<file path="config.mk">
export PLATFORM = ihp-sg13g2
export DESIGN_NAME = game_sequencer
export DESIGN_NICKNAME = d
export VERILOG_FILES = /design/src/rtl/game_sequencer.sv
export SDC_FILE = /design/constraint.sdc
export NUM_CORES = 1
export LEC_CHECK = 0
export ABC_AREA = 1
export BUFFER_PORTS_ARGS = -buffer_cell sg13g2_buf_2
export CAP_MARGIN = 20
export CORE_MARGIN = 20
export CORE_UTILIZATION = 45
export DETAILED_ROUTE_END_ITERATION = 10
export GPL_ROUTABILITY_DRIVEN = 0
export GPL_TIMING_DRIVEN = 0
export PLACE_DENSITY = 0.67
export SLEW_MARGIN = 20
export SYNTH_ARGS = -nofsm -noshare
export SYNTH_HDL_FRONTEND = slang
export SYNTH_SLANG_ARGS = --single-unit
</file>
<file path="constraint.sdc">
create_clock -name clk -period 1.2 [get_ports clk]
set_clock_uncertainty 0.05 [all_clocks]
set_input_delay 0.24 -clock clk [delete_from_list [all_inputs] [get_ports clk]]
set_output_delay 0.24 -clock clk [all_outputs]
set_load 0.01 [all_outputs]
</file>
<file path="src/rtl/game_sequencer.sv">
// game_sequencer: brick-breaker game-flow FSM (menu, level load, serve, play, win, lose)
// Ports:
//   clk, rst                       system clock, synchronous active-high reset
//   tick                           one-cycle game-step strobe
//   start_press, pause_press       one-cycle button pulses (pause only acts with PAUSE_EN)
//   ball_lost, bricks_clear        level inputs from the ball/brick datapath
//   load_done                      one-cycle completion pulse from the brick loader
//   state, level, lives            registered game status
//   load_req, ball_reset, run      registered commands to the brick loader and ball controller
// Build option: define PAUSE_EN to enable the PAUSE state (state 6).
module game_sequencer #(
    parameter int NUM_LEVELS  = 3,
    parameter int START_LIVES = 3,
    parameter int SERVE_TICKS = 20
) (
    input  logic       clk,
    input  logic       rst,
    input  logic       tick,
    input  logic       start_press,
    input  logic       pause_press,
    input  logic       ball_lost,
    input  logic       bricks_clear,
    input  logic       load_done,
    output logic [2:0] state,
    output logic [1:0] level,
    output logic [2:0] lives,
    output logic       load_req,
    output logic       ball_reset,
    output logic       run
);
    localparam int CW = SERVE_TICKS > 0 ? $clog2(SERVE_TICKS + 1) : 1;
    localparam logic [2:0] S_MENU  = 3'd0;
    localparam logic [2:0] S_WIN   = 3'd1;
    localparam logic [2:0] S_LOSE  = 3'd2;
    localparam logic [2:0] S_PLAY  = 3'd3;
    localparam logic [2:0] S_SERVE = 3'd4;
    localparam logic [2:0] S_LOAD  = 3'd5;
`ifdef PAUSE_EN
    localparam logic [2:0] S_PAUSE = 3'd6;
`endif
    localparam logic [1:0]    LAST_LEVEL = 2'(NUM_LEVELS - 1);
    localparam logic [2:0]    LIVES0     = 3'(START_LIVES);
    localparam logic [CW-1:0] CNT0       = CW'(SERVE_TICKS);

    logic [2:0]    state_n, lives_n;
    logic [1:0]    level_n;
    logic [CW-1:0] cnt, cnt_n;
    logic          load_req_n, ball_reset_n, pause_go;

`ifdef PAUSE_EN
    assign pause_go = pause_press;
`else
    logic unused_pause;
    assign unused_pause = pause_press;
    assign pause_go     = 1'b0;
`endif

    always_comb begin
        state_n      = state;
        level_n      = level;
        lives_n      = lives;
        cnt_n        = cnt;
        load_req_n   = 1'b0;
        ball_reset_n = 1'b0;
        case (state)
            S_MENU: if (start_press) begin
                state_n    = S_LOAD;
                level_n    = '0;
                lives_n    = LIVES0;
                load_req_n = 1'b1;
            end
            S_LOAD: if (load_done) begin
                state_n      = S_SERVE;
                ball_reset_n = 1'b1;
                cnt_n        = CNT0;
            end
            S_SERVE: if (tick) begin
                state_n = cnt == '0 ? S_PLAY : S_SERVE;
                cnt_n   = cnt == '0 ? cnt : cnt - 1'b1;
            end
            S_PLAY: begin
                // pause takes precedence over a coincident tick
                if (pause_go) begin
`ifdef PAUSE_EN
                    state_n = S_PAUSE;
`endif
                end else if (tick && bricks_clear) begin
                    state_n    = level == LAST_LEVEL ? S_WIN : S_LOAD;
                    level_n    = level == LAST_LEVEL ? level : level + 1'b1;
                    load_req_n = level != LAST_LEVEL;
                end else if (tick && ball_lost) begin
                    state_n      = lives <= 3'd1 ? S_LOSE : S_SERVE;
                    lives_n      = lives <= 3'd1 ? 3'd0 : lives - 1'b1;
                    ball_reset_n = lives > 3'd1;
                    cnt_n        = lives > 3'd1 ? CNT0 : cnt;
                end
            end
`ifdef PAUSE_EN
            S_PAUSE: if (pause_press) state_n = S_PLAY;
`endif
            S_WIN, S_LOSE: if (start_press) state_n = S_MENU;
            default: state_n = S_MENU;
        endcase
    end

    always_ff @(posedge clk) begin
        if (rst) begin
            state      <= S_MENU;
            level      <= '0;
            lives      <= LIVES0;
            cnt        <= '0;
            load_req   <= 1'b0;
            ball_reset <= 1'b0;
            run        <= 1'b0;
        end else begin
            state      <= state_n;
            level      <= level_n;
            lives      <= lives_n;
            cnt        <= cnt_n;
            load_req   <= load_req_n;
            ball_reset <= ball_reset_n;
            run        <= state_n == S_PLAY;
        end
    end
endmodule

</file>
<file path="ihp-sg13g2_excerpts/config.mk">
# From ihp-sg13g2/config.mk (excerpt)
# The design's config.mk overrides what is set with ?=.
export DONT_USE_CELLS += \
sg13g2_lgcp_1 \
sg13g2_sighold \
sg13g2_slgcp_1 \
sg13g2_dfrbp_2
export CORE_MARGIN ?= 17.5
export PLACE_DENSITY ?= 0.65
export MIN_ROUTING_LAYER    ?= Metal2
export MAX_ROUTING_LAYER    ?= Metal5
</file>
<file path="ihp-sg13g2_excerpts/tech.lef">
# From ihp-sg13g2/lef/sg13g2_tech.lef (excerpt)
LAYER Metal2
  TYPE ROUTING ;
  DIRECTION VERTICAL ;
  PITCH 0.48 ;
  WIDTH 0.20 ;
END Metal2
LAYER Metal3
  TYPE ROUTING ;
  DIRECTION HORIZONTAL ;
  PITCH 0.42 ;
  WIDTH 0.20 ;
END Metal3
LAYER Metal4
  TYPE ROUTING ;
  DIRECTION VERTICAL ;
  PITCH 0.48 ;
  WIDTH 0.20 ;
END Metal4
LAYER Metal5
  TYPE ROUTING ;
  DIRECTION HORIZONTAL ;
  PITCH 0.42 ;
  WIDTH 0.20 ;
END Metal5
# From ihp-sg13g2/lef/sg13g2_stdcell.lef (excerpt)
SITE CoreSite
  CLASS CORE ;
  SIZE 0.48 BY 3.78 ;
END CoreSite
</file>
<file path="ihp-sg13g2_excerpts/setRC.tcl">
# From ihp-sg13g2/setRC.tcl (excerpt)
# Resistance in kohm and capacitance in pF, per um of wire. Final timing uses extracted values instead.
set_layer_rc -layer Metal2 -resistance 2.53519E-03 -capacitance 1.69121E-04
set_layer_rc -layer Metal3 -resistance 1.54329E-03 -capacitance 1.82832E-04
set_layer_rc -layer Metal4 -resistance 6.31424E-04 -capacitance 1.66454E-04
set_layer_rc -layer Metal5 -resistance 6.84051E-04 -capacitance 8.57431E-05
set_wire_rc -signal -resistance 2.07259E-03 -capacitance 1.73072E-04
set_wire_rc -clock -resistance 2.48603E-03 -capacitance 1.44812E-04
</file>
<file path="ihp-sg13g2_excerpts/cells.lib">
/* Excerpt of the cell library that the flow read, with its values unchanged. Cells: for some kinds
   of gate, the type with the most total area after synthesis of the first run. It also covers part
   of the worst setup path after layout of the first run. Delay tables are given for some arcs of
   that path, cut to the rows and columns near its slews and loads. Everything else is left out. */
/* ihp-sg13g2/lib/sg13g2_stdcell_typ_1p20V_25C.lib */
library (sg13g2_stdcell_typ_1p20V_25C) {
  delay_model : table_lookup;
  capacitive_load_unit (1,pf);
  leakage_power_unit : "1pW";
  time_unit : "1ns";
  voltage_unit : "1V";
  nom_temperature : 25;
  nom_voltage : 1.2;
  operating_conditions (sg13g2_stdcell_typ_1p20V_25C) {
    process : 1;
    temperature : 25;
    voltage : 1.2;
  }
  lu_table_template (TIMING_DELAY_7x7ds1) {
    variable_1 : input_net_transition;
    variable_2 : total_output_net_capacitance;
  }
  cell (sg13g2_buf_1) {
    area : 7.2576;
    pin (X) {
      direction : "output";
      function : "A";
      timing () {
        related_pin : "A";
        timing_sense : positive_unate;
        timing_type : combinational;
        cell_rise (TIMING_DELAY_7x7ds1) {
          index_1 ("0.0186, 0.0966, 0.174");
          index_2 ("0.001, 0.0234");
          values ( \
            "0.0497009, 0.115315", \
            "0.0829743, 0.149228", \
            "0.103788, 0.170779" \
          );
        }
      }
    }
    pin (A) {
      direction : "input";
      capacitance : 0.00226339;
    }
  }
  cell (sg13g2_dfrbpq_1) {
    area : 48.9888;
    cell_leakage_power : 510.516;
    pin (Q) {
      direction : "output";
      function : "IQ";
      timing () {
        related_pin : "CLK";
        timing_sense : non_unate;
        timing_type : rising_edge;
        cell_rise (TIMING_DELAY_7x7ds1) {
          index_1 ("0.0186, 0.0966");
          index_2 ("0.0234, 0.039");
          values ( \
            "0.221556, 0.264872", \
            "0.259702, 0.303134" \
          );
        }
      }
    }
    pin (CLK) {
      direction : "input";
      capacitance : 0.00276968;
    }
    pin (D) {
      direction : "input";
      capacitance : 0.00141962;
    }
    pin (RESET_B) {
      direction : "input";
      capacitance : 0.00508666;
    }
    ff (IQ,IQN) {
      clear : "RESET_B'";
      clocked_on : "CLK";
      next_state : "D";
    }
  }
  cell (sg13g2_inv_1) {
    area : 5.4432;
    cell_leakage_power : 63.0032;
    pin (Y) {
      direction : "output";
      function : "!(A)";
    }
    pin (A) {
      direction : "input";
      capacitance : 0.00286745;
    }
  }
  cell (sg13g2_nand2_1) {
    area : 7.2576;
    cell_leakage_power : 81.2456;
    pin (Y) {
      direction : "output";
      function : "!(A*B)";
      timing () {
        related_pin : "A";
        timing_sense : negative_unate;
        timing_type : combinational;
        cell_rise (TIMING_DELAY_7x7ds1) {
          index_1 ("0.0186, 0.0966");
          index_2 ("0.001, 0.0234");
          values ( \
            "0.022718, 0.0868603", \
            "0.0437056, 0.129513" \
          );
        }
      }
    }
    pin (A) {
      direction : "input";
      capacitance : 0.00288593;
    }
    pin (B) {
      direction : "input";
      capacitance : 0.00297812;
    }
  }
  cell (sg13g2_nand3_1) {
    area : 9.072;
    pin (Y) {
      direction : "output";
      function : "!(A*B*C)";
      timing () {
        related_pin : "A";
        timing_sense : negative_unate;
        timing_type : combinational;
        cell_fall (TIMING_DELAY_7x7ds1) {
          index_1 ("0.0186, 0.0966, 0.174");
          index_2 ("0.001, 0.0234");
          values ( \
            "0.0439296, 0.180243", \
            "0.0694206, 0.217081", \
            "0.0856332, 0.252329" \
          );
        }
      }
      timing () {
        related_pin : "B";
        timing_sense : negative_unate;
        timing_type : combinational;
        cell_rise (TIMING_DELAY_7x7ds1) {
          index_1 ("0.174, 0.3294, 0.6408");
          index_2 ("0.001, 0.0234");
          values ( \
            "0.0721303, 0.171405", \
            "0.0919035, 0.226326", \
            "0.116275, 0.306293" \
          );
        }
      }
    }
    pin (A) {
      direction : "input";
      capacitance : 0.00287977;
    }
    pin (B) {
      direction : "input";
      capacitance : 0.00300949;
    }
    pin (C) {
      direction : "input";
      capacitance : 0.00297917;
    }
  }
  cell (sg13g2_nor2b_1) {
    area : 9.072;
    pin (Y) {
      direction : "output";
      function : "!(A+!B_N)";
      timing () {
        related_pin : "A";
        timing_sense : negative_unate;
        timing_type : combinational;
        cell_fall (TIMING_DELAY_7x7ds1) {
          index_1 ("0.0186, 0.0966");
          index_2 ("0.001, 0.0234");
          values ( \
            "0.0218649, 0.0737125", \
            "0.0430792, 0.119788" \
          );
        }
      }
    }
    pin (A) {
      direction : "input";
      capacitance : 0.00292348;
    }
    pin (B_N) {
      direction : "input";
      capacitance : 0.00226593;
    }
  }
  cell (sg13g2_nor2b_2) {
    area : 12.7008;
    pin (Y) {
      direction : "output";
      function : "!(A+!B_N)";
      timing () {
        related_pin : "B_N";
        timing_sense : positive_unate;
        timing_type : combinational;
        cell_rise (TIMING_DELAY_7x7ds1) {
          index_1 ("0.0186, 0.0966");
          index_2 ("0.001, 0.0468");
          values ( \
            "0.0785573, 0.213982", \
            "0.116584, 0.252127" \
          );
        }
      }
    }
    pin (A) {
      direction : "input";
      capacitance : 0.00567165;
    }
    pin (B_N) {
      direction : "input";
      capacitance : 0.00268047;
    }
  }
}
</file>
# Word-level counts from Yosys, hierarchy flattened
# Index checks and enable logic that the tools add are counted.
dict set report word_totals {
  regBits 16
  input_bits 8
  elab_cells 72
}
dict set report classes {
  addsub 3
  magnitude_cmp 2
  n_eq_ne 17
  mux 33
  reduce_logical 10
}
# operator n
set ops {}
lappend ops {{$mux 3} 13}
lappend ops {{$mux 5} 6}
lappend ops {{$ne 2x2->1 const B} 10}
lappend ops {{$pmux 3 s5} 1}
lappend ops {{$pmux 5 s3} 1}
lappend ops {{$eq 3x2->1 const B} 3}
lappend ops {{$reduce_and 4->1} 2}
lappend ops {{$reduce_and 7->1} 1}
lappend ops {{$eq 3x3->1 const B} 2}
lappend ops {{$mux 2} 3}
lappend ops {{$pmux 3 s2} 1}
lappend ops {{$logic_not 5->1} 1}
lappend ops {{$mux 1} 5}
lappend ops {{$sub 5x1->5 const B} 1}
lappend ops {{$pmux 1 s2} 2}
lappend ops {{$pmux 2 s2} 1}
lappend ops {{$eq 3x1->1 const B} 1}
lappend ops {{$gt 3x1->1 const B} 1}
lappend ops {{$le 3x1->1 const B} 1}
lappend ops {{$logic_not 3->1} 1}
lappend ops {{$reduce_bool 3->1} 1}
lappend ops {{$sub 3x1->3 const B} 1}
lappend ops {{$add 2x1->2 const B} 1}
lappend ops {{$eq 2x2->1 const B} 1}
lappend ops {{3 further kinds} 4}

# Longest topological paths before layout
# Gate-level depths: netlist of the first run.
dict set report logic_depth {
  depth_word 6
  depth_mapped 8
  ltp_nobuf 8
}

# Worst setup path after synthesis of the first run
# No wires, ideal clock.
dict set report synth_timing {
  path_kind {reg-to-reg}
  start {register state[2]}
  end {register cnt[0]}
  setup_time_ns 0.121
  arrival_time_ns 0.840
  required_ns 1.029
  path_slack_ns 0.189
  path_stages_with_launch 7
  n_path_buf 0
  period_less_slack_ns 1.011
  path_cell_list {dfrbpq_1 > nand3_1 > nand3_1 > nor2b_2 > nand2_2 > nand2_1 > nor2b_1}
}
dict set report synth_between {
  elab_chain_cells 3
  elab_cells_between_ends 12
  classes_between {eq/ne (9); mux (1); reduce/logical (2)}
}
# item line_no
set synth_rtl {}
lappend synth_rtl {{from (decl)} 24} ;# output logic [2:0] state,
lappend synth_rtl {{from (signal assigned)} 116} ;# state <= state_n;
lappend synth_rtl {{$eq 3x2->1 / $eq 3x3->1 (equally long branches)} 65} ;# case (state)
lappend synth_rtl {{$ne 2x2->1 (no source line) / $reduce_bool 3->1 (equally long branches)} -}
lappend synth_rtl {{$reduce_and 7->1 (no source line)} -}
lappend synth_rtl {{to (signal assigned)} 119} ;# cnt <= cnt_n;
lappend synth_rtl {{to (decl)} 47} ;# logic [CW-1:0] cnt, cnt_n;
# Parallel ways exist; a longest one is shown, timed or not.
# A chain may end at the register's enable or synchronous reset.

# Final worst setup path of the first run
dict set report layout_timing {
  start {register state[2]}
  end {register cnt[3]}
}
# The elaborated chain is that of the path after synthesis.

# Cells and area after synthesis of the first run, for the excerpt's cell types
# cell_type n total_area_um2
set synth_cells_by_type {}
lappend synth_cells_by_type {dfrbpq_1 16 783.8}
lappend synth_cells_by_type {nand2_1 30 217.7}
lappend synth_cells_by_type {nand3_1 15 136.1}
lappend synth_cells_by_type {inv_1 14 76.2}
lappend synth_cells_by_type {nor2b_1 5 45.4}
lappend synth_cells_by_type {nor2b_2 2 25.4}
lappend synth_cells_by_type {{types not in the excerpt (18)} 49 459.0}
lappend synth_cells_by_type {total 131 1743.6}

# Slew, load and delay along the final worst setup path of the first run
# Loads are pin plus wire capacitance. Wire resistance can move a delay away from a plain table lookup.
dict set report layout_launch {
  path_kind {reg-to-reg}
  launch_clock_arrival_ns 0.1782
}
# cell_type arc edge_in_out wire_delay_in_ns in_slew_ns fanout load_cap_pF arc_delay_ns out_arrival_ns
set layout_arcs {}
lappend layout_arcs {dfrbpq_1 {CLK -> Q} {rise -> rise} 0.0000 0.0420 7 0.0338 0.2617 0.4399}
lappend layout_arcs {nand3_1 {C -> Y} {rise -> fall} 0.0004 0.1425 4 0.0206 0.2208 0.6611}
lappend layout_arcs {nand3_1 {B -> Y} {fall -> rise} 0.0002 0.1928 1 0.0029 0.0834 0.7448}
lappend layout_arcs {nor2b_2 {B_N -> Y} {rise -> rise} 0.0000 0.0614 3 0.0146 0.1396 0.8844}
lappend layout_arcs {buf_1 {A -> X} {rise -> rise} 0.0001 0.0839 2 0.0096 0.1030 0.9875}
lappend layout_arcs {nand3_1 {A -> Y} {rise -> fall} 0.0001 0.0494 1 0.0044 0.0755 1.0632}
lappend layout_arcs {nand2_1 {A -> Y} {fall -> rise} 0.0000 0.0655 1 0.0040 0.0455 1.1088}
lappend layout_arcs {nor2b_1 {A -> Y} {rise -> fall} 0.0000 0.0503 1 0.0035 0.0374 1.1462}
dict set report layout_path_end {
  arrival_time_ns 1.1462
  required_ns 1.2193
  path_slack_ns 0.0731
}

==> impl_metrics.env, run 1 <==
export IMPL_status="completed"
export IMPL_finalPower_mw=1.743
export IMPL_rr_worst_depth=7
export IMPL_drive_gt1_share_pct=18.39
export IMPL_multiInputGateArea_um2=843.7
export IMPL_leakage_nw=94.62
export IMPL_power_density_nw_per_um2=831.8
export IMPL_synth_area_um2=1744
export IMPL_clock_latency_ns=0.19
export IMPL_ys_seq_area_share_pct=44.95
export IMPL_grt_pass1_wl_um=4881
export IMPL_ir_drop_v=0.009061
export IMPL_max_cap_viol_count=0
export IMPL_final_cell_mix="nand2_1 (30), buf_2 (22), dfrbpq_1 (16), tiehi (16), nand3_1 (15)"
export IMPL_grt_pass1_vias=854
export IMPL_seq_area_um2=783.8
export IMPL_relSlewSlack_pct=92.31
export IMPL_cts_tree="done"
export IMPL_hold_buffers=0
export IMPL_initial_core_util_pct=49.66
export IMPL_drv_fanout=0
export IMPL_crit_type="flop to flop"
export IMPL_finalCritPeriodShare_pct=93.91
export IMPL_cts_max_level=2
export IMPL_well_tap_count=0
export IMPL_drt_antenna_violating_nets=0
export IMPL_cts_buffer_depth=2
export IMPL_wl_metal4_um=74
export IMPL_fp_dieW_um=102.2
export IMPL_hold_violations=0
export IMPL_synth_area_top_cells="dfrbpq_1 (45%), nand2_1 (12%), nand3_1 (7.8%), inv_1 (4.4%), a21oi_1 (4.2%)"
export IMPL_insertedDiodeCount=0
export IMPL_drt_wirelength_per_cell_um=17.87
export IMPL_crit_fanout=7
export IMPL_tns_ns=0
export IMPL_period_needed_ns=1.127
export IMPL_cts_buffers=5
export IMPL_io_buffers=17
export IMPL_layout_cells_most_common="nand2_1"
export IMPL_core_um2=3511
export IMPL_drt_wl_total_um=3110
export IMPL_end_kind="flop"
export IMPL_drtPass1Iterations=4
export IMPL_root_buffer="buf_2"
export IMPL_die_h_um=102.2
export IMPL_vias=920
export IMPL_setup_viol=0
export IMPL_clock_sinks=16
export IMPL_area_delta_synth_final_pct=20.19
export IMPL_worstReg2RegEnd="cnt[3]"
export IMPL_dieArea_um2=10450
export IMPL_grt_setup_unrepaired="false"
export IMPL_cp_start_kind="flop"
export IMPL_num_rows=15
export IMPL_slew_viol_final=0
export IMPL_crit_path_start="state[2]"
export IMPL_overflow=0
export IMPL_place_hpwl_um=2418
export IMPL_worst_pin_slew_ns=0.1928
export IMPL_r2r_slack_ns=0.07
export IMPL_synth_top_cell_area_share_pct=44.95
export IMPL_dr_first_iter_drc_count=42
export IMPL_vias_per_cell=5.287
export IMPL_min_path_type="input port to flop"
export IMPL_ys_types=24
export IMPL_max_freq_ghz=0.8874
export IMPL_num_fill_cells=206
export IMPL_clk_pin_slew_ns=0.05
export IMPL_grt_max_degree=9
export IMPL_r2r_start="state[2]"
export IMPL_final_nets=184
export IMPL_synth_seq_cells=16
export IMPL_wl_metal3_um=1421
export IMPL_arrival_ns=1.15
export IMPL_cp_endpoint="cnt[3]"
export IMPL_grt_use_total_pct=4.323
export IMPL_yosys_area_top_type="dfrbpq_1"
export IMPL_routedLengthmetal2_um=1605
export IMPL_route_detailed_drc=0
export IMPL_synth_warnings=1
export IMPL_worstPathRequired_ns=1.22
export IMPL_synth_area_per_cell_um2=13.31
export IMPL_ios=19
export IMPL_antenna_found_initial=0
export IMPL_syn_inst=131
==> cells by family after synthesis <==
logic type,count (synthesis),synth area share (%)
AOI/OAI and AO/OA,14,7.386
xor gates and xnor gates,1,0.8325
buffers and inverters,18,6.244
DFF,16,44.95
other,1,0.4162
and+or+nand+nor,81,40.17
==> critical path: stages, from the launching register on <==
cell and delay, ns:
dfrbpq_1 0.26, nand3_1 0.22, nand3_1 0.08, nor2b_2 0.14, buf_1 0.10, nand3_1 0.08, nand2_1 0.05, nor2b_1 0.04
==> per-stage QoR <==
| step | hold WS (ns) | setup WS, ns | std cells | util, % | instance area, um^2 |
|---|---|---|---|---|---|
| after floorplan | 0.2427 | 0.1890 | 146 | - | 1853 |
| after CTS | 0.1696 | 0.04386 | 169 | 58.66 | 2059 |
| after global routing | 0.1517 | 0.002203 | 174 | 59.69 | 2096 |
| after detailed placement | 0.2614 | 0.05939 | 164 | 57.36 | 2014 |
| after global placement | 0.2496 | 0.05398 | 163 | 57.16 | 2007 |
| final | 0.1804 | 0.07308 | 174 | 59.69 | 2096 |
==> cells in the mapped netlist, drive strengths merged <==
cell    instances
nand2          32
inv            18
dfrbpq         16
nand3          15
a21oi           8
nor2            8
nor3            8
nor2b           7
nand2b          5
o21ai           5
nand3b          2
a22oi           1
and2            1
nand4           1
nor4            1
or3             1
tiehi           1
xnor2           1
==> registers in the layout, indices dropped and copies added (netlist names) <==
| signal | count |
|---|---|
| ball_reset | 1 |
| cnt | 5 |
| level | 2 |
| lives | 3 |
| state | 3 |
| load_req | 1 |
| run | 1 |
==> layer usage <==
metal   up-vias  global-route usage (%)  part of all wire (%)
Metal1      507                       -                     -
Metal3       19                   7.011                    46
Metal5        -                       0                  0.29
Metal4        2                       0                   2.4
Metal2      392                   10.76                    52
==> where the power goes <==
part | switching (mW) | total [mW] | internal (mW)
Combinational | 0.337 | 0.601 | 0.265
Clock | 0.109 | 0.192 | 0.0821
Sequential | 0.0772 | 0.950 | 0.873
==> layout make-up <==
type,count,share of cell area (%)
Multi-Input combinational cell,96,40.26
Inverter,18,5.195
Sequential cell,16,37.40
Timing Repair Buffer,23,9.437
Tie cell,16,5.541
Clock buffer,5,2.165
==> worst min-delay path by stage <==
stage	cells past startpoint	from	slack [ns]	end
after floorplan	1	rst	0.24	level[0]
after global placement	2	lives[2]	0.25	lives[2]
after detailed placement	2	lives[2]	0.26	lives[2]
after CTS	2	rst	0.17	load_req
after global routing	2	rst	0.15	load_req
final	2	rst	0.18	level[0]
==> what timing repair did <==
item,CTS,global route
endpoints found under the hold margin,0,0
endpoints found under the setup margin,0,6
gates resized for setup,0,0
setup buffers,0,5
Note: power is estimated with default switching activity, not from simulation.
==> inputs of run 2 (changes only) <==
--- a/config.mk
+++ b/config.mk
@@ -6,14 +6,13 @@
 export NUM_CORES = 1
 export LEC_CHECK = 0
 export ABC_AREA = 1
-export BUFFER_PORTS_ARGS = -buffer_cell sg13g2_buf_2
 export CAP_MARGIN = 20
 export CORE_MARGIN = 20
 export CORE_UTILIZATION = 45
 export DETAILED_ROUTE_END_ITERATION = 10
+export DONT_BUFFER_PORTS = 1
 export GPL_ROUTABILITY_DRIVEN = 0
 export GPL_TIMING_DRIVEN = 0
-export PLACE_DENSITY = 0.67
 export SLEW_MARGIN = 20
 export SYNTH_ARGS = -nofsm -noshare
 export SYNTH_HDL_FRONTEND = slang
==> run 2 against run 1 <==
Against the previous run: cell count fell by 8.6%; hold slack got worse by 0.13 ns; final area shrank 5.8%; clock-buffer cell count unchanged; power down 1.1%; highest routed layer unchanged; via count is 5.0% lower; flip-flop and latch count unchanged; critical path type unchanged; combinational power decreased by 8.2%; setup slack improved by 0.058 ns; die area unchanged.
==> impl_metrics.env, run 2 (same netlist as run 1, synthesis figures left out) <==
export IMPL_final_nets=169
export IMPL_hold_buffers=0
export IMPL_worstPathRequired_ns=1.22
export IMPL_drt_antenna_violating_nets=0
export IMPL_slew_viol_final=0
export IMPL_relSlewSlack_pct=93.32
export IMPL_well_tap_count=0
export IMPL_setup_viol=0
export IMPL_fp_dieW_um=102.2
export IMPL_cts_buffers=5
export IMPL_overflow=0
export IMPL_dr_first_iter_drc_count=56
export IMPL_stdcell_area_um2=1974
export IMPL_max_cap_viol_count=0
export IMPL_largest_reg_flops=5
export IMPL_top_register="cnt"
export IMPL_drt_wirelength_per_cell_um=18.69
export IMPL_antenna_found_initial=0
export IMPL_worst_pin_slew_ns=0.1674
export IMPL_finalPower_mw=1.724
export IMPL_reg_top3="cnt x5, lives x3, state x3"
export IMPL_clock_latency_ns=0.18
export IMPL_cp_start_kind="flop"
export IMPL_whs_ns=0.05252
export IMPL_num_rows=15
export IMPL_final_cell_mix="nand2_1 (30), tiehi (16), nand3_1 (15)"
export IMPL_max_freq_ghz=0.9358
export IMPL_insertedDiodeCount=0
export IMPL_grt_pass1_wl_um=4910
export IMPL_drtPass1Iterations=4
export IMPL_layout_cells_most_common="nand2_1"
export IMPL_leakage_nw=101.8
export IMPL_finalCritPeriodShare_pct=89.05
export IMPL_cts_max_level=2
export IMPL_grt_pass1_vias=847
export IMPL_place_hpwl_um=2353
export IMPL_grt_use_total_pct=4.343
export IMPL_arrival_ns=1.09
export IMPL_cts_tree="done"
export IMPL_grt_max_degree=9
export IMPL_route_detailed_drc=0
export IMPL_ir_drop_v=0.007167
export IMPL_drive_gt1_share_pct=12.58
export IMPL_min_path_type="input port to flop"
export IMPL_core_um2=3511
export IMPL_vias_per_cell=5.497
export IMPL_vias=874
export IMPL_initial_core_util_pct=49.66
export IMPL_clk_pin_slew_ns=0.05
export IMPL_pre_cts_slack_ns=0.005051
export IMPL_setup_slack_ns=0.1314
export IMPL_power_density_nw_per_um2=873.3
export IMPL_io_buffers=0
export IMPL_clock_sinks=16
export IMPL_die_h_um=102.2
export IMPL_hold_violations=0
export IMPL_placed_area_um2=1860
export IMPL_drv_fanout=0
export IMPL_crit_type="flop to flop"
export IMPL_dp_cells=147
export IMPL_root_buffer="buf_2"
export IMPL_crit_fanout=4
export IMPL_cts_buffer_depth=2
export IMPL_end_kind="flop"
export IMPL_num_fill_cells=212
export IMPL_drt_wl_total_um=2972
export IMPL_ios=19
export IMPL_final_cell_count_no_fill=159
export IMPL_dieArea_um2=10450
export IMPL_period_needed_ns=1.069
export IMPL_status="completed"
export IMPL_area_delta_synth_final_pct=13.22
## run 2: metrics by stage
stage / util (%) / setup TNS (ns)
6_report: 56.23 / 0
2_1_floorplan: - / 0
4_1_cts: 54.68 / 0
3_5_place_dp: 52.97 / 0
3_3_place_gp: 52.76 / -0.0008117
5_1_grt: 56.23 / -0.001277
## run 2: final cells by class
type                            instances  area, um^2  share of cell area, %
Multi-Input combinational cell         96       843.7                  42.74
Sequential cell                        16       789.3                  39.98
Tie cell                               16       116.1                  5.882
Inverter                               18       112.5                  5.699
Timing Repair Buffer                    8       67.13                  3.401
Clock buffer                            5       45.36                  2.298
## run 2: final timing paths
path              slack (ns)       end  cells past startpoint      from
setup reg to reg        0.13       run                      7    cnt[0]
hold reg to reg         0.30  level[0]                      2  level[0]
setup / recovery        0.13       run                      7    cnt[0]
hold / removal          0.05  state[0]                      1       rst
## run 2: critical path, cell delays in order (launching register included)
cell and delay [ns]:
dfrbpq_1 0.20, nor3_1 0.18, nand3_1 0.13, nand2_1 0.08, nand3_1 0.14, o21ai_1 0.08, nand2_1 0.07, inv_1 0.03
## run 2: report_power, final
part           total (mW)  internal [mW]  switching, mW
registers           0.976          0.879         0.0976
clock network       0.196         0.0823          0.113
logic               0.552          0.246          0.306
## run 2: repair_timing
item | in CTS | in global routing
endpoints found under the setup margin | 2 | 11
setup buffers | 2 | 5
resized for setup | 0 | 4
gates cloned | 0 | 0
endpoints found under the hold margin | 0 | 0
pin swaps | 1 | 2
## run 2: routing by layer
layer   vias up  GRT usage [%]  wire length, um
Metal1      476              -                -
Metal2      372          11.13             1546
Metal3       24          6.806             1325
Metal4        2              0               84
Metal5        -              0               15
